===== src/rtl/wb_pkg.sv =====
`default_nettype none
// ============================================================================
//  Module      : wb_pkg
//  Description : Shared writeback types and default configuration constants
//                for the execution-unit writeback path.
//                  XLEN                  datapath width
//                  wb_entry_t            one pending register-file write
//                  c_FIFO_DEPTH_DEFAULT  default secondary buffer depth
//                  c_STARVE_MAX_DEFAULT  default starvation threshold
//                  wb_rf_write           write-enable qualifier (x0 filter)
//  Revision    : 1.0 - initial release
// ============================================================================
package wb_pkg;

   localparam int XLEN                 = 32;
   localparam int c_FIFO_DEPTH_DEFAULT = 2;
   localparam int c_STARVE_MAX_DEFAULT = 4;

   typedef struct packed {
      logic [XLEN-1:0] data;
      logic [4:0]      rd_addr;
      logic [XLEN-1:0] tag;
      logic [31:0]     instr;
   } wb_entry_t;

   // x0 is hard-wired to zero: a winner aimed at it is consumed but never written.
   function automatic logic wb_rf_write(input logic win, input logic [4:0] rd_addr);
      return win & (rd_addr != 5'd0);
   endfunction

endpackage : wb_pkg
`default_nettype wire


===== src/rtl/dff_rst.sv =====
`default_nettype none
// ============================================================================
//  Module      : dff_rst
//  Description : Enabled D flip-flop bank with asynchronous active-low reset.
//  Ports       : clk    in  core clock
//                rst_n  in  asynchronous active-low reset
//                en     in  load enable (q holds when low)
//                d      in  next value
//                q      out registered value, RST_VAL during reset
//  Revision    : 1.0 - initial release
// ============================================================================
module dff_rst #(
   parameter int               WIDTH   = 1,
   parameter logic [WIDTH-1:0] RST_VAL = '0
) (
   input  logic             clk,
   input  logic             rst_n,
   input  logic             en,
   input  logic [WIDTH-1:0] d,
   output logic [WIDTH-1:0] q
);

   always_ff @(posedge clk or negedge rst_n) begin
      if (!rst_n) begin
         q <= RST_VAL;
      end else if (en) begin
         q <= d;
      end
   end

endmodule : dff_rst
`default_nettype wire


===== src/rtl/wb_fifo.sv =====
`default_nettype none
// ============================================================================
//  Module      : wb_fifo
//  Description : Synchronous in-order FIFO of wb_entry_t. The head is
//                presented combinationally from storage; full/empty come
//                from the registered occupancy count. A push while full is
//                dropped, a pop while empty is ignored.
//  Ports       : clk        in  core clock
//                rst_n      in  asynchronous active-low reset (pointers/count)
//                push       in  write push_data at the tail
//                push_data  in  entry to store
//                pop        in  advance the head
//                full       out DEPTH entries held
//                empty      out no entries held
//                head       out oldest entry (undefined when empty)
//  Revision    : 1.0 - initial release
// ============================================================================
module wb_fifo
   import wb_pkg::*;
#(
   parameter int DEPTH = c_FIFO_DEPTH_DEFAULT
) (
   input  logic      clk,
   input  logic      rst_n,
   input  logic      push,
   input  wb_entry_t push_data,
   input  logic      pop,
   output logic      full,
   output logic      empty,
   output wb_entry_t head
);

   localparam int                c_PTR_W = $clog2(DEPTH);
   localparam int                c_CNT_W = c_PTR_W + 1;
   localparam logic [c_CNT_W-1:0] c_FULL_CNT = c_CNT_W'(DEPTH);

   wb_entry_t            r_mem [DEPTH];
   logic [c_PTR_W-1:0]   r_wr_ptr;
   logic [c_PTR_W-1:0]   r_rd_ptr;
   logic [c_CNT_W-1:0]   r_count;

   logic                 w_do_push;
   logic                 w_do_pop;

   assign full      = (r_count == c_FULL_CNT);
   assign empty     = (r_count == '0);
   assign w_do_push = push & ~full;
   assign w_do_pop  = pop & ~empty;
   assign head      = r_mem[r_rd_ptr];

   // Storage carries no reset: validity is tracked by the count alone.
   always_ff @(posedge clk) begin
      if (w_do_push) begin
         r_mem[r_wr_ptr] <= push_data;
      end
   end

   // DEPTH is a power of two, so the pointers wrap by plain overflow.
   always_ff @(posedge clk or negedge rst_n) begin
      if (!rst_n) begin
         r_wr_ptr <= '0;
         r_rd_ptr <= '0;
         r_count  <= '0;
      end else begin
         if (w_do_push) begin
            r_wr_ptr <= r_wr_ptr + c_PTR_W'(1);
         end
         if (w_do_pop) begin
            r_rd_ptr <= r_rd_ptr + c_PTR_W'(1);
         end
         case ({w_do_push, w_do_pop})
            2'b10:   r_count <= r_count + c_CNT_W'(1);
            2'b01:   r_count <= r_count - c_CNT_W'(1);
            default: r_count <= r_count;
         endcase
      end
   end

endmodule : wb_fifo
`default_nettype wire


===== src/rtl/exu_wb_arb.sv =====
`default_nettype none
// ============================================================================
//  Module      : exu_wb_arb
//  Description : Writeback arbiter behind the ALU. Merges the ALU result
//                stream (no handshake, always wins) with one buffered
//                secondary stream (LSU/MUL, valid/ready) onto the single
//                register-file write port. A starvation counter raises
//                alu_hold so the secondary buffer is guaranteed to drain.
//  Config      : WB_TRACE_EN - adds registered retire_valid/retire_tag/
//                retire_instr outputs aligned with rf_*.
//  Ports       : clk, rst_n                 clock, async active-low reset
//                alu_wb_*/alu_instr*        ALU writeback (valid = rd_wr_en)
//                sec_valid/sec_ready        secondary handshake
//                sec_data/rd_addr/instr*    secondary writeback payload
//                alu_hold                   no ALU writeback next cycle
//                rf_wr_en/addr/data         registered RF write port
//                retire_*                   trace outputs (WB_TRACE_EN only)
//  Revision    : 1.0 - initial release
// ============================================================================
module exu_wb_arb
   import wb_pkg::*;
#(
   parameter int FIFO_DEPTH = c_FIFO_DEPTH_DEFAULT,
   parameter int STARVE_MAX = c_STARVE_MAX_DEFAULT
) (
   input  logic            clk,
   input  logic            rst_n,
   input  logic [XLEN-1:0] alu_wb_data,
   input  logic [4:0]      alu_wb_rd_addr,
   input  logic            alu_wb_rd_wr_en,
   input  logic [XLEN-1:0] alu_instr_tag,
   input  logic [31:0]     alu_instr,
   input  logic            sec_valid,
   output logic            sec_ready,
   input  logic [XLEN-1:0] sec_data,
   input  logic [4:0]      sec_rd_addr,
   input  logic [XLEN-1:0] sec_instr_tag,
   input  logic [31:0]     sec_instr,
   output logic            alu_hold,
   output logic            rf_wr_en,
   output logic [4:0]      rf_wr_addr,
   output logic [XLEN-1:0] rf_wr_data
`ifdef WB_TRACE_EN
   ,
   output logic            retire_valid,
   output logic [XLEN-1:0] retire_tag,
   output logic [31:0]     retire_instr
`endif
);

   localparam int                   c_STARVE_W     = $clog2(STARVE_MAX + 1);
   localparam logic [c_STARVE_W-1:0] c_STARVE_LIMIT = c_STARVE_W'(STARVE_MAX);

   wb_entry_t             w_alu_entry;
   wb_entry_t             w_sec_entry;
   wb_entry_t             w_head;
   wb_entry_t             w_win_entry;
   logic                  w_full;
   logic                  w_empty;
   logic                  w_push;
   logic                  w_pop;
   logic                  w_win;
   logic                  w_rf_wr_en_d;
   logic                  w_hold_d;
   logic                  r_ready_en;
   logic [c_STARVE_W-1:0] r_starve;
   logic [c_STARVE_W-1:0] w_starve_d;

   always_comb begin
      w_alu_entry         = '0;
      w_alu_entry.data    = alu_wb_data;
      w_alu_entry.rd_addr = alu_wb_rd_addr;
      w_alu_entry.tag     = alu_instr_tag;
      w_alu_entry.instr   = alu_instr;

      w_sec_entry         = '0;
      w_sec_entry.data    = sec_data;
      w_sec_entry.rd_addr = sec_rd_addr;
      w_sec_entry.tag     = sec_instr_tag;
      w_sec_entry.instr   = sec_instr;
   end

   // ------------------------------------------------------------------------
   // Secondary buffer. sec_ready is held low through reset and rises on the
   // first clock after release, then tracks ~full of the registered count.
   // ------------------------------------------------------------------------
   dff_rst #(.WIDTH(1)) u_ready_en (
      .clk   (clk),
      .rst_n (rst_n),
      .en    (1'b1),
      .d     (1'b1),
      .q     (r_ready_en)
   );

   assign sec_ready = r_ready_en & ~w_full;
   assign w_push    = sec_valid & sec_ready;

   wb_fifo #(.DEPTH(FIFO_DEPTH)) u_fifo (
      .clk       (clk),
      .rst_n     (rst_n),
      .push      (w_push),
      .push_data (w_sec_entry),
      .pop       (w_pop),
      .full      (w_full),
      .empty     (w_empty),
      .head      (w_head)
   );

   // ------------------------------------------------------------------------
   // Arbitration: the ALU cannot stall, so it always wins; the FIFO head
   // only pops in cycles the ALU leaves free. An entry pushed this cycle is
   // not yet visible as head, so it wins one cycle later at the earliest.
   // ------------------------------------------------------------------------
   assign w_pop        = ~alu_wb_rd_wr_en & ~w_empty;
   assign w_win        = alu_wb_rd_wr_en | w_pop;
   assign w_win_entry  = alu_wb_rd_wr_en ? w_alu_entry : w_head;
   assign w_rf_wr_en_d = wb_rf_write(w_win, w_win_entry.rd_addr);

   dff_rst #(.WIDTH(1)) u_rf_wr_en (
      .clk   (clk),
      .rst_n (rst_n),
      .en    (1'b1),
      .d     (w_rf_wr_en_d),
      .q     (rf_wr_en)
   );

   // Address/data only load on a winner so they hold through idle cycles.
   dff_rst #(.WIDTH(5)) u_rf_wr_addr (
      .clk   (clk),
      .rst_n (rst_n),
      .en    (w_win),
      .d     (w_win_entry.rd_addr),
      .q     (rf_wr_addr)
   );

   dff_rst #(.WIDTH(XLEN)) u_rf_wr_data (
      .clk   (clk),
      .rst_n (rst_n),
      .en    (w_win),
      .d     (w_win_entry.data),
      .q     (rf_wr_data)
   );

   // ------------------------------------------------------------------------
   // Starvation: count cycles the ALU blocks a waiting head, saturating at
   // STARVE_MAX. alu_hold is set from the next count so it appears in the
   // cycle right after the limiting blocked cycle, and it is sticky until
   // the head actually pops.
   // ------------------------------------------------------------------------
   always_comb begin
      w_starve_d = r_starve;
      if (w_pop) begin
         w_starve_d = '0;
      end else if (alu_wb_rd_wr_en && !w_empty && (r_starve != c_STARVE_LIMIT)) begin
         w_starve_d = r_starve + c_STARVE_W'(1);
      end
   end

   always_ff @(posedge clk or negedge rst_n) begin
      if (!rst_n) begin
         r_starve <= '0;
      end else begin
         r_starve <= w_starve_d;
      end
   end

   assign w_hold_d = ~w_pop & (alu_hold | (w_starve_d == c_STARVE_LIMIT));

   dff_rst #(.WIDTH(1)) u_alu_hold (
      .clk   (clk),
      .rst_n (rst_n),
      .en    (1'b1),
      .d     (w_hold_d),
      .q     (alu_hold)
   );

`ifdef WB_TRACE_EN
   // Retire trace covers every winner, x0 included, aligned with rf_*.
   dff_rst #(.WIDTH(1)) u_retire_valid (
      .clk   (clk),
      .rst_n (rst_n),
      .en    (1'b1),
      .d     (w_win),
      .q     (retire_valid)
   );

   dff_rst #(.WIDTH(XLEN)) u_retire_tag (
      .clk   (clk),
      .rst_n (rst_n),
      .en    (w_win),
      .d     (w_win_entry.tag),
      .q     (retire_tag)
   );

   dff_rst #(.WIDTH(32)) u_retire_instr (
      .clk   (clk),
      .rst_n (rst_n),
      .en    (w_win),
      .d     (w_win_entry.instr),
      .q     (retire_instr)
   );
`else
   // Tag and instruction only feed the retire trace.
   logic w_unused_trace;
   assign w_unused_trace = ^{w_win_entry.tag, w_win_entry.instr};
`endif

`ifndef SYNTHESIS
   // The ALU cannot stall: a writeback under alu_hold still wins, but it
   // means issue ignored the hold.
   a_alu_hold_respected : assert property (
      @(posedge clk) disable iff (!rst_n) !(alu_hold && alu_wb_rd_wr_en));
`endif

endmodule : exu_wb_arb
`default_nettype wire


===== config.mk =====
export PLATFORM = asap7
export DESIGN_NAME = exu_wb_arb
export DESIGN_NICKNAME = d
export VERILOG_FILES = /design/src/rtl/wb_pkg.sv /design/src/rtl/dff_rst.sv /design/src/rtl/wb_fifo.sv /design/src/rtl/exu_wb_arb.sv
export SDC_FILE = /design/constraint.sdc
export NUM_CORES = 1
export LEC_CHECK = 0
export CAP_MARGIN = 5
export CORE_ASPECT_RATIO = 1.2
export CORE_MARGIN = 1.5
export CORE_UTILIZATION = 35
export CORNER = WC
export DETAILED_ROUTE_END_ITERATION = 8
export DONT_BUFFER_PORTS = 1
export PLACE_DENSITY = 0.63
export SLEW_MARGIN = 20
export SYNTH_ARGS = -nofsm -noshare
export SYNTH_HDL_FRONTEND = slang
export SYNTH_SLANG_ARGS = --single-unit

===== constraint.sdc =====
# times in ps, capacitances in fF
create_clock -name clk -period 1070 [get_ports clk]
set_input_delay 53.5 -clock clk [delete_from_list [all_inputs] [get_ports clk]]
set_output_delay 53.5 -clock clk [all_outputs]
set_load 1 [all_outputs]

==> results of run 1 <==
[metrics by stage]
stage | worst slack, ps | power (mW) | util [%] | cells | area (sq um)
floorplan | 699 | 0.417 | - | 703 | 86.4
global placement | 490 | 0.432 | 36.2 | 786 | 85.8
detailed placement | 485 | 0.433 | 36.2 | 786 | 85.8
CTS | 459 | 0.561 | 43.4 | 982 | 103
global route | 444 | 0.584 | 44.6 | 1012 | 106
finish | 464 | 0.562 | 44.6 | 1012 | 106
[routing by layer]
metal	vias up	wire, um
M7	-	0
M6	0	0
M5	0	106
M4	91	183
M3	389	1040
M2	3530	799
M1	2520	-
[worst max-delay path: stages, from the launching register on]
cell                     delay [ps]
DFFASRHQNx1_ASAP7_75t_R         128
INVx2_ASAP7_75t_R                32
OA211x2_ASAP7_75t_R             128
BUFx2_ASAP7_75t_R                87
BUFx6f_ASAP7_75t_R               47
BUFx10_ASAP7_75t_R               46
AND3x1_ASAP7_75t_R               40
BUFx2_ASAP7_75t_R                29
AO21x1_ASAP7_75t_R               21
[cells by family (layout without fill, tap and decap cells)]
kind of cell,Yosys count,after routing,synth area share [%]
AO/OA/AOI/OAI,162,162,19.6
XOR/XNOR,5,5,0.985
buffers and inverters,168,353,11.9
flip-flops,121,121,46.7
other,1,48,0.0519
AND/OR/NAND/NOR,199,199,20.8
[registers in the layout (all words and copies together), names as in the netlist]
register / count
u_fifo.r_rd_ptr: 1
u_rf_wr_en.q: 1
u_ready_en.q: 1
u_fifo.r_mem: 74
u_rf_wr_data.q: 32
u_fifo.r_count: 2
u_fifo.r_wr_ptr: 1
r_starve: 3
u_alu_hold.q: 1
u_rf_wr_addr.q: 5
[cell type report]
class,instances,area share (%)
well taps,124,3.42
clock inverters,13,1.09
multi-input cells,366,33.0
repair buffers,200,14.6
tie cells,48,1.99
clock buffers,19,3.55
inverters,121,5.05
flip-flops and latches,121,37.3
[power groups by stage]
stage / clock network, mW / registers, mW / logic [mW]
floorplan: 0 / 0.218 / 0.199
global placement: 0 / 0.222 / 0.210
detailed placement: 0 / 0.222 / 0.211
CTS: 0.112 / 0.219 / 0.230
global route: 0.116 / 0.222 / 0.246
finish: 0.110 / 0.219 / 0.233
[how the worst max path moves through the flow]
| stage | from | to | slack, ps |
|---|---|---|---|
| 2_1_floorplan | u_fifo.r_count[0] | u_fifo.r_mem[1][73] | 699 |
| 3_3_place_gp | u_fifo.r_count[0] | u_fifo.r_mem[1][73] | 490 |
| 3_5_place_dp | u_fifo.r_count[0] | u_fifo.r_mem[1][73] | 485 |
| 4_1_cts | u_fifo.r_count[0] | u_fifo.r_mem[1][73] | 459 |
| 5_1_grt | u_fifo.r_count[0] | u_fifo.r_mem[1][98] | 444 |
| 6_report | u_fifo.r_count[0] | u_fifo.r_mem[1][98] | 464 |
[placed cells by master, fill, tap and decap left out, drive strengths merged]
cell type,count
AND2,40
OR2,1
TIEHI,48
AO21,78
OR3,40
XNOR2,4
DFFASRHQN,47
BUF,219
AND3,73
INV,134
OA211,38
DFFHQN,74
OR5,1
XOR2,1
AO32,2
AND4,1
OR4,1
OA21,44
NAND2,42
==> metrics.md, run 1 <==
| Metric | Value |
|---|---|
| Outcome | completed |
| Fraction of layout cells with a size suffix above 1 | 44.8% |
| Count of endpoints failing setup in the final report | 0 |
| Internal power summed over all cells | 379 uW |
| Final Max Slew Viols | 0 |
| Total routed wirelength | 2130 um |
| Count of nets left with antenna violations after detail routing | 0 |
| DRC violations left | 0 |
| Post-DR vias/cell | 6.45 |
| Number of antenna diodes | 0 |
| CP max FO | 34 |
| Sequential fraction of the synthesis area | 46.7% |
| Core box area | 237 sq um |
| Number of vias in the routed layout | 6530 |
| Final period utilization | 56.6% |
| First-pass GRT wire length | 3190 um |
| Combinational fraction of design power | 41.4% |
| Crit end category | flip-flop |
| Startpoint of the lowest-slack hold path | sec_data[6] |
| Post-synth ARST share | 38.8% |
| WL per Instance | 2.10 um |
| Clock tree from TritonCTS | built |
| Die Width | 17.2 um |
| Routability Congestion | 0.521 |
| Pre-antenna DRT Iters | 3 |
| Overflow left after global routing | 0 |
| Sequential share of power | 39.0% |
| H-Tree Depth | 4 |
| Reg-to-reg startpoint | u_fifo.r_count[0] |
| Worst slew pin tran | 239 ps |
| Path type of the worst setup path | flip-flop to flip-flop |
| GRT Total Usage | 7.41% |
| Reg clk slew, reported paths | 24 ps |
| Most used standard cells in the synthesized netlist | INVx1_ASAP7_75t_R (120), DFFHQNx1_ASAP7_75t_R (74), AND3x1_ASAP7_75t_R (73) |
| Effective utilization at floorplan | 35.6% |
| Layout-stage area growth over the synthesis result | 25.3% |
| M2 capacity usage during global routing | 16.3% |
| Most frequent cell after synthesis | INVx1_ASAP7_75t_R |
| Per-instance average area after synthesis | 0.129 sq um |
| Iteration-0 DRC Markers | 133 |
| Largest area contributor in the netlist | DFFHQNx1_ASAP7_75t_R |
| Worst EP required | 1171 ps |
| Area of the multi-input gates | 34.9 sq um |
| Worst-case clock buffer depth | 2 |
| RR Endpoint | u_fifo.r_mem[1][98] |
| Clock buffers created by TritonCTS | 17 |
| Max-cap violations | 0 |
| Class of the worst hold path | input pin to flip-flop |
| Buffer cell driving the clock tree root | BUFx4_ASAP7_75t_R |
| M3 layer usage reported by global route | 14.9% |
| Post-route clock skew | 8.52 ps |
| Switching component of the power | 182 uW |
| Most heavily used metal layer in global routing | M2 |
| FF-to-FF setup slack | 464 ps |
| Commonest register cell after synthesis | DFFHQNx1_ASAP7_75t_R |
| Crit path launch type | flip-flop |
| Area of the die | 344 sq um |
| Final HPWL DP | 1230 um |
| Mapped Area | 84.3 sq um |
| Number of warnings reported in the yosys synthesis log | 1 |
| Synthesized netlist cell count | 656 |
| Endpoint, Worst Hold | u_fifo.r_mem[0][75] |
| Largest voltage drop on the vdd net | 1.86 mV |
| Count of pins on the block boundary | 246 |
| Final net count | 1081 |
| Hold bufs inserted after CTS | 164 |
| Number of different library cells in the post-synthesis netlist | 27 |
| Final number of hold-violating endpoints | 0 |
| Post-synthesis sequential element count | 121 |
| Arrival time worst endpoint | 707 ps |
| Register-to-Register Path Depth | 8 |
| Post-CTS Setup Bufs | 0 |
| Number of cells on the worst hold path | 4 |
| M4 track demand over resource in global routing | 2.28% |
| Buffers on Ports | 0 |
| Source-to-sink clock delay at the later pin of the worst-skew pair | 126 ps |
| Maximum clock frequency | 1650 MHz |
| Vias in the first global route | 6000 |
| Areal power density over the cells | 5320 nW/um^2 |
| DIE HEIGHT | 20.0 um |
| Count of fill cells added during filler insertion | 1199 |
| Synth top area share | 25.6% |
| Proportion of total power due to net switching | 32.3% |
| Total clock sinks | 121 |
| Pin count of the biggest net entering global routing | 76 |
| Worst Hold Slack | 7.25 ps |
| Unrepaired setup endpoints after global routing | no |
| FF+latch area | 39.4 sq um |
| Slew headroom | 25.3% |
| Period minus WS final | 606 ps |
| Dominant cells by area after synthesis | DFFHQNx1_ASAP7_75t_R (26%), DFFASRHQNx1_ASAP7_75t_R (21%), AND3x1_ASAP7_75t_R (7.6%) |
| Total leakage power | 1160 nW |
| Std cell rows | 62 |
| Power share of the clock group | 19.6% |
| Sum of negative setup slack | 0 ps |
No activity file was read; power rests on OpenSTA's default activity.
==> run 2, diff against run 1 <==
clock period = 565 ps   (was 1070 ps; I/O delays follow)
==> metrics.md, run 2 (synthesized netlist as in run 1, its figures left out) <==
| Metric | Value |
|---|---|
| Outcome | completed (unchanged) |
| Most used cells in the layout excluding fill and tap cells | BUFx2_ASAP7_75t_R (295), INVx1_ASAP7_75t_R (118), DFFHQNx1_ASAP7_75t_R (74), AND3x1_ASAP7_75t_R (73), TIEHIx1_ASAP7_75t_R (48) (was BUFx2_ASAP7_75t_R (191), INVx1_ASAP7_75t_R (118), DFFHQNx1_ASAP7_75t_R (74), AND3x1_ASAP7_75t_R (73), TIEHIx1_ASAP7_75t_R (48)) |
| Clock buffers created by TritonCTS | 17 (unchanged) |
| Count of fill cells added during filler insertion | 1202 (was 1199) |
| Number of vias in the routed layout | 6884 (was 6530) |
| Final HPWL DP | 1240 um (was 1230 um) |
| Pin count of the biggest net entering global routing | 76 (unchanged) |
| Crit path launch type | flip-flop (unchanged) |
| Die Width | 17.2 um (unchanged) |
| Worst-case clock buffer depth | 2 (unchanged) |
| Max FFs per register | 74 (unchanged) |
| WL per Instance | 1.94 um (was 2.10 um) |
| Layout-stage area growth over the synthesis result | 33.9% (was 25.3%) |
| Power share of the clock group | 19.0% (was 19.6%) |
| Max-cap violations | 0 (unchanged) |
| Reg clk slew, reported paths | 23 ps (was 24 ps) |
| Top register by number of flip-flops | u_fifo.r_mem (unchanged) |
| Final number of hold-violating endpoints | 0 (unchanged) |
| Maximum clock frequency | 2040 MHz (was 1650 MHz) |
| CP max FO | 59 (was 34) |
| Layout Cell Area excl Fill | 113 sq um (was 106 sq um) |
| Largest voltage drop on the vdd net | 3.52 mV (was 1.86 mV) |
| Worst EP required | 668 ps (was 1171 ps) |
| Slew headroom | 24.0% (was 25.3%) |
| Count of endpoints failing setup in the final report | 0 (unchanged) |
| Total routed wirelength | 2160 um (was 2130 um) |
| Final Max Slew Viols | 0 (unchanged) |
| Number of antenna diodes | 0 (unchanged) |
| Routability Congestion | 0.524 (was 0.521) |
| First-pass GRT wire length | 3160 um (was 3190 um) |
| Areal power density over the cells | 9730 nW/um^2 (was 5320 nW/um^2) |
| First element of the critical path | u_fifo.r_count[0] (unchanged) |
| Sum of negative setup slack | 0 ps (unchanged) |
| Pre-antenna DRT Iters | 4 (was 3) |
| Startpoint of the lowest-slack hold path | sec_data[8] (was sec_data[6]) |
| Period minus WS final | 490 ps (was 606 ps) |
| Path type of the worst setup path | flip-flop to flip-flop (unchanged) |
| Effective utilization at floorplan | 35.6% (unchanged) |
| Overflow left after global routing | 0 (unchanged) |
| Biggest registers after layout | u_fifo.r_mem: 74 flops, u_rf_wr_data.q: 32 flops, u_rf_wr_addr.q: 5 flops (unchanged) |
| Crit end category | flip-flop (unchanged) |
| DRC violations left | 0 (unchanged) |
| Count of pins on the block boundary | 246 (unchanged) |
| Unrepaired setup endpoints after global routing | no (unchanged) |
| Post-placement cell area | 86.1 sq um (was 85.8 sq um) |
| FF+latch area | 39.4 sq um (unchanged) |
| Buffer cell driving the clock tree root | BUFx4_ASAP7_75t_R (unchanged) |
| Area of the die | 344 sq um (unchanged) |
| Std cell rows | 62 (unchanged) |
| Arrival time worst endpoint | 592 ps (was 707 ps) |
| Switching component of the power | 354 uW (was 182 uW) |
| Iteration-0 DRC Markers | 74 (was 133) |
| Worst slew pin tran | 243 ps (was 239 ps) |
| Final period utilization | 86.7% (was 56.6%) |
| Post-DR vias/cell | 6.17 (was 6.45) |
| H-Tree Depth | 4 (unchanged) |
| Commonest non-fill, non-tap cell in the layout | BUFx2_ASAP7_75t_R (unchanged) |
| Class of the worst hold path | input pin to flip-flop (unchanged) |
| Vias in the first global route | 6060 (was 6000) |
| Share of the core filled with cells in the final layout | 47.7% (was 44.6%) |
| GRT Total Usage | 7.28% (was 7.41%) |
| Internal power summed over all cells | 744 uW (was 379 uW) |
| Sequential share of power | 37.4% (was 39.0%) |
| Fraction of layout cells with a size suffix above 1 | 50.6% (was 44.8%) |
| Core box area | 237 sq um (unchanged) |
| Total leakage power | 1260 nW (was 1160 nW) |
| Combinational fraction of design power | 43.5% (was 41.4%) |
| Clock tree from TritonCTS | built (unchanged) |
| Count of nets left with antenna violations after detail routing | 0 (unchanged) |
| DIE HEIGHT | 20.0 um (unchanged) |
| Area of the multi-input gates | 34.9 sq um (unchanged) |
| Final net count | 1184 (was 1081) |
| Post-route clock skew | 8.10 ps (was 8.52 ps) |
| Proportion of total power due to net switching | 32.2% (was 32.3%) |
| Reg-to-reg startpoint | u_fifo.r_count[0] (unchanged) |
| Source-to-sink clock delay at the later pin of the worst-skew pair | 125 ps (was 126 ps) |
| Total clock sinks | 121 (unchanged) |
| Buffers on Ports | 0 (unchanged) |
run 2: changes by cell type in the layout (fill, tap and decap cells not counted):
cell / previous run / this run
BUFx2_ASAP7_75t_R: 191 / 295
BUFx10_ASAP7_75t_R: 20 / 18
INVx3_ASAP7_75t_R: 3 / 5
INVx4_ASAP7_75t_R: 6 / 4
INVx5_ASAP7_75t_R: 4 / 2
INVx6_ASAP7_75t_R: 0 / 2
BUFx3_ASAP7_75t_R: 0 / 1
run 2: final timing paths:
kind,to,slack [ps],cells past startpoint
setup / recovery,u_fifo.r_mem[1][79],75,7
hold / removal,u_fifo.r_mem[0][77],8,5
setup reg to reg,u_fifo.r_mem[1][79],75,7
hold reg to reg,u_fifo.r_mem[1][100],97,2
max in group asynchronous,u_rf_wr_data.q[28],495,5
min in group asynchronous,u_rf_wr_data.q[9],17,5
run 2: what timing repair did:
item,CTS,global route
setup buffers,0,0
hold buffers,167,126
endpoints found under the hold margin,166,67
run 2: per-stage QoR:
stage	hold WS (ps)	instances	power [mW]	worst slack, ps
global route	1.17	1115	1.14	57.7
global placement	1.74	788	0.817	114
finish	7.86	1115	1.10	75.2
floorplan	0.00219	703	0.790	194
detailed placement	1.63	788	0.820	113
CTS	-74.0	987	1.08	87.2
run 2: power by group through the flow:
stage | logic, mW | clock network, mW | registers, mW
floorplan | 0.377 | 0 | 0.413
global placement | 0.401 | 0 | 0.416
detailed placement | 0.403 | 0 | 0.417
CTS | 0.461 | 0.211 | 0.411
global route | 0.507 | 0.218 | 0.417
finish | 0.479 | 0.209 | 0.412
run 2: metal layers:
layer	global-route usage, %	wire, um	vias to the layer above
M1	-	-	2727
M2	15.3	794	3676
M3	14.8	1080	389
M4	2.47	184	92
M5	2.96	100	0
M6	0	0	0
M7	0	0	-
run 2: layout make-up:
cell class	instances	share of cell area (%)
Timing Repair Buffer	303	20.1
Tap cell	124	3.20
Clock buffer	19	3.32
Inverter	121	4.72
Sequential cell	121	34.9
Tie cell	48	1.86
Clock inverter	13	1.02
Multi-Input combinational cell	366	30.9
run 2: worst max-delay path: stages, from the launching register on:
cell	delay, ps
DFFASRHQNx1_ASAP7_75t_R	128
INVx2_ASAP7_75t_R	32
OA211x2_ASAP7_75t_R	65
BUFx5_ASAP7_75t_R	93
AND3x1_ASAP7_75t_R	56
BUFx2_ASAP7_75t_R	30
AO21x1_ASAP7_75t_R	23
BUFx2_ASAP7_75t_R	29
==> run 3, diff against run 2 <==
CTS_BUF_LIST = BUFx4_ASAP7_75t_R BUFx8_ASAP7_75t_R   (was unset)
==> metrics.md, run 3 (synthesized netlist as in run 1, its figures left out) <==
| Metric | Value |
|---|---|
| Proportion of total power due to net switching | 32.8% (was 32.2%) |
| Biggest registers after layout | u_fifo.r_mem: 74 flops, u_rf_wr_data.q: 32 flops, u_rf_wr_addr.q: 5 flops (unchanged) |
| Overflow left after global routing | 0 (unchanged) |
| Most used cells in the layout excluding fill and tap cells | BUFx2_ASAP7_75t_R (293), INVx1_ASAP7_75t_R (118), DFFHQNx1_ASAP7_75t_R (74), AND3x1_ASAP7_75t_R (73), TIEHIx1_ASAP7_75t_R (48) (was BUFx2_ASAP7_75t_R (295), INVx1_ASAP7_75t_R (118), DFFHQNx1_ASAP7_75t_R (74), AND3x1_ASAP7_75t_R (73), TIEHIx1_ASAP7_75t_R (48)) |
| Count of nets left with antenna violations after detail routing | 0 (unchanged) |
| Iteration-0 DRC Markers | 80 (was 74) |
| Effective utilization at floorplan | 35.6% (unchanged) |
| M3 layer usage reported by global route | 14.8% (unchanged) |
| Worst EP required | 661 ps (was 668 ps) |
| Final period utilization | 86.5% (was 86.7%) |
| Max-cap violations | 0 (unchanged) |
| Areal power density over the cells | 9550 nW/um^2 (was 9730 nW/um^2) |
| Commonest non-fill, non-tap cell in the layout | BUFx2_ASAP7_75t_R (unchanged) |
| CP max FO | 59 (unchanged) |
| Number of antenna diodes | 0 (unchanged) |
| M2 capacity usage during global routing | 15.2% (was 15.3%) |
| Vias in the first global route | 6056 (was 6060) |
| Layout-stage area growth over the synthesis result | 32.6% (was 33.9%) |
| Sum of negative setup slack | 0 ps (unchanged) |
| Period minus WS final | 489 ps (was 490 ps) |
| Buffers on Ports | 0 (unchanged) |
| Top register by number of flip-flops | u_fifo.r_mem (unchanged) |
| Routed wire length on M4 | 187 um (was 184 um) |
| Post-CTS Setup Bufs | 0 (unchanged) |
| Clock buffers created by TritonCTS | 17 (unchanged) |
| Count of pins on the block boundary | 246 (unchanged) |
| FF+latch area | 39.4 sq um (unchanged) |
| Arrival time worst endpoint | 584 ps (was 592 ps) |
| Count of endpoints failing setup in the final report | 0 (unchanged) |
| Most heavily used metal layer in global routing | M2 (unchanged) |
| Number of vias in the routed layout | 6880 (was 6884) |
| Core box area | 237 sq um (unchanged) |
| Post-DR vias/cell | 6.19 (was 6.17) |
| Layout Cell Area excl Fill | 112 sq um (was 113 sq um) |
| Slew headroom | 24.2% (was 24.0%) |
| Crit path top cell by count | BUFx2_ASAP7_75t_R (unchanged) |
| Source-to-sink clock delay at the later pin of the worst-skew pair | 117 ps (was 125 ps) |
| Pre-antenna DRT Iters | 3 (was 4) |
| Worst slew pin tran | 243 ps (about the same) |
| DRC violations left | 0 (unchanged) |
| H-Tree Depth | 4 (unchanged) |
| Buffer and inverter count on the worst path | 4 (unchanged) |
| Share of the core filled with cells in the final layout | 47.2% (was 47.7%) |
| Path type of the worst setup path | flip-flop to flip-flop (unchanged) |
| Worst Setup Slack, final | 76.4 ps (was 75.2 ps) |
| Internal power summed over all cells | 717 uW (was 744 uW) |
| Register-to-Register Path Depth | 7 (unchanged) |
| Crit end category | flip-flop (unchanged) |
| Final HPWL DP | 1240 um (unchanged) |
| Final number of hold-violating endpoints | 0 (unchanged) |
| Largest voltage drop on the vdd net | 3.46 mV (was 3.52 mV) |
| Area of the die | 344 sq um (unchanged) |
| Cell with the biggest individual delay on the critical path | DFFASRHQNx1_ASAP7_75t_R (unchanged) |
| Pin count of the biggest net entering global routing | 76 (unchanged) |
| GRT Total Usage | 7.25% (was 7.28%) |
| Die Width | 17.2 um (unchanged) |
| M3 routed wirelength | 1090 um (was 1080 um) |
| Post-route clock skew | 7.87 ps (was 8.10 ps) |
| Worst path cell trace | INVx2, OA211x2, BUFx5, AND3x1, BUFx2, AO21x1, BUFx2 (unchanged) |
| Total number of cells along the worst setup path | 7 (unchanged) |
| Routability Congestion | 0.524 (unchanged) |
| Switching component of the power | 350 uW (was 354 uW) |
| Std cell rows | 62 (unchanged) |
| Top Family by Delay on Critical Path | buffers and inverters (unchanged) |
| Final Max Slew Viols | 0 (unchanged) |
| Total clock sinks | 121 (unchanged) |
| Unrepaired setup endpoints after global routing | no (unchanged) |
| Count of fill cells added during filler insertion | 1211 (was 1202) |
| Crit path launch type | flip-flop (unchanged) |
| Worst Hold Slack | 4.93 ps (was 7.86 ps) |
| Worst Setup Slack post-DPL | 113 ps (unchanged) |
| DIE HEIGHT | 20.0 um (unchanged) |
| Area of the multi-input gates | 34.9 sq um (unchanged) |
| Sequential share of power | 38.5% (was 37.4%) |
| Stage delay of the slowest cell on the critical path | 129 ps (was 128 ps) |
| Number of cells on the worst hold path | 3 (was 5) |
| Outcome | completed (unchanged) |
| Class of the worst hold path | input pin to flip-flop (unchanged) |
| Final net count | 1180 (was 1184) |
| Worst-case clock buffer depth | 2 (unchanged) |
| Combinational fraction of design power | 44.7% (was 43.5%) |
| First-pass GRT wire length | 3150 um (was 3160 um) |
| Post-placement cell area | 86.1 sq um (unchanged) |
| WL per Instance | 1.95 um (was 1.94 um) |
| Fraction of layout cells with a size suffix above 1 | 50.4% (was 50.6%) |
| Total routed wirelength | 2160 um (about the same) |
| Max FFs per register | 74 (unchanged) |
| Reg clk slew, reported paths | 25 ps (was 23 ps) |
| DRT M2 WL | 793 um (was 794 um) |
| Power share of the clock group | 16.8% (was 19.0%) |
| Maximum clock frequency | 2050 MHz (was 2040 MHz) |
| Total leakage power | 1230 nW (was 1260 nW) |
| Buffer cell driving the clock tree root | BUFx4_ASAP7_75t_R (unchanged) |
| M4 track demand over resource in global routing | 2.53% (was 2.47%) |
| Clock tree from TritonCTS | built (unchanged) |
==> run 3: cell types whose count changed in the layout (fill, tap and decap cells not counted) <==
| cell | before | now |
|---|---|---|
| BUFx10_ASAP7_75t_R | 18 | 0 |
| BUFx2_ASAP7_75t_R | 295 | 293 |
| INVx2_ASAP7_75t_R | 3 | 4 |
| BUFx8_ASAP7_75t_R | 3 | 19 |
| BUFx6f_ASAP7_75t_R | 3 | 2 |
==> run 3: path summary, 6_finish.rpt <==
kind	from	to	slack, ps
min reg2reg	u_fifo.r_mem[1][100]	u_fifo.r_mem[1][100]	97
max	u_fifo.r_count[0]	u_fifo.r_mem[1][79]	76
max in group asynchronous	rst_n	u_rf_wr_data.q[28]	489
max reg2reg	u_fifo.r_count[0]	u_fifo.r_mem[1][79]	76
min in group asynchronous	rst_n	u_rf_wr_data.q[5]	23
min	alu_wb_rd_wr_en	u_rf_wr_data.q[0]	5
==> run 3: layout make-up <==
cell class | instances | area share (%)
Clock buffer | 18 | 2.75
Clock inverter | 14 | 1.08
Tie cell | 48 | 1.88
Multi-Input combinational cell | 366 | 31.2
Timing Repair Buffer | 299 | 19.9
Tap cell | 124 | 3.23
Inverter | 121 | 4.77
Sequential cell | 121 | 35.2
==> run 3: worst reg2reg max path: stages (launching register included) <==
cell                     delay, ps
DFFASRHQNx1_ASAP7_75t_R        129
INVx2_ASAP7_75t_R               32
OA211x2_ASAP7_75t_R             65
BUFx5_ASAP7_75t_R               96
AND3x1_ASAP7_75t_R              65
BUFx2_ASAP7_75t_R               30
AO21x1_ASAP7_75t_R              23
BUFx2_ASAP7_75t_R               28
==> run 3: metrics by stage <==
stage,power (mW),std cells
3_5_place_dp,0.820,788
3_3_place_gp,0.817,788
4_1_cts,1.05,986
2_1_floorplan,0.790,703
5_1_grt,1.11,1111
6_report,1.07,1111
==> run 3: routing by layer <==
| layer | vias to the layer above | part of all wire [%] |
|---|---|---|
| M1 | 2719 | - |
| M2 | 3695 | 37 |
| M3 | 382 | 50 |
| M4 | 84 | 8.6 |
| M5 | 0 | 4.4 |
| M6 | 0 | 0 |
| M7 | - | 0 |
==> run 3: repair_timing <==
action                     in CTS  in global routing
setup endpoints to repair       0                  0
hold buffers                  166                125
hold endpoints to repair      166                 64
==> run 3: power by group through the flow <==
| stage | logic, mW | registers, mW | clock network [mW] |
|---|---|---|---|
| 3_3_place_gp | 0.401 | 0.416 | 0 |
| 4_1_cts | 0.461 | 0.411 | 0.182 |
| 6_report | 0.478 | 0.411 | 0.180 |
| 3_5_place_dp | 0.403 | 0.417 | 0 |
| 5_1_grt | 0.506 | 0.416 | 0.189 |
| 2_1_floorplan | 0.377 | 0.413 | 0 |
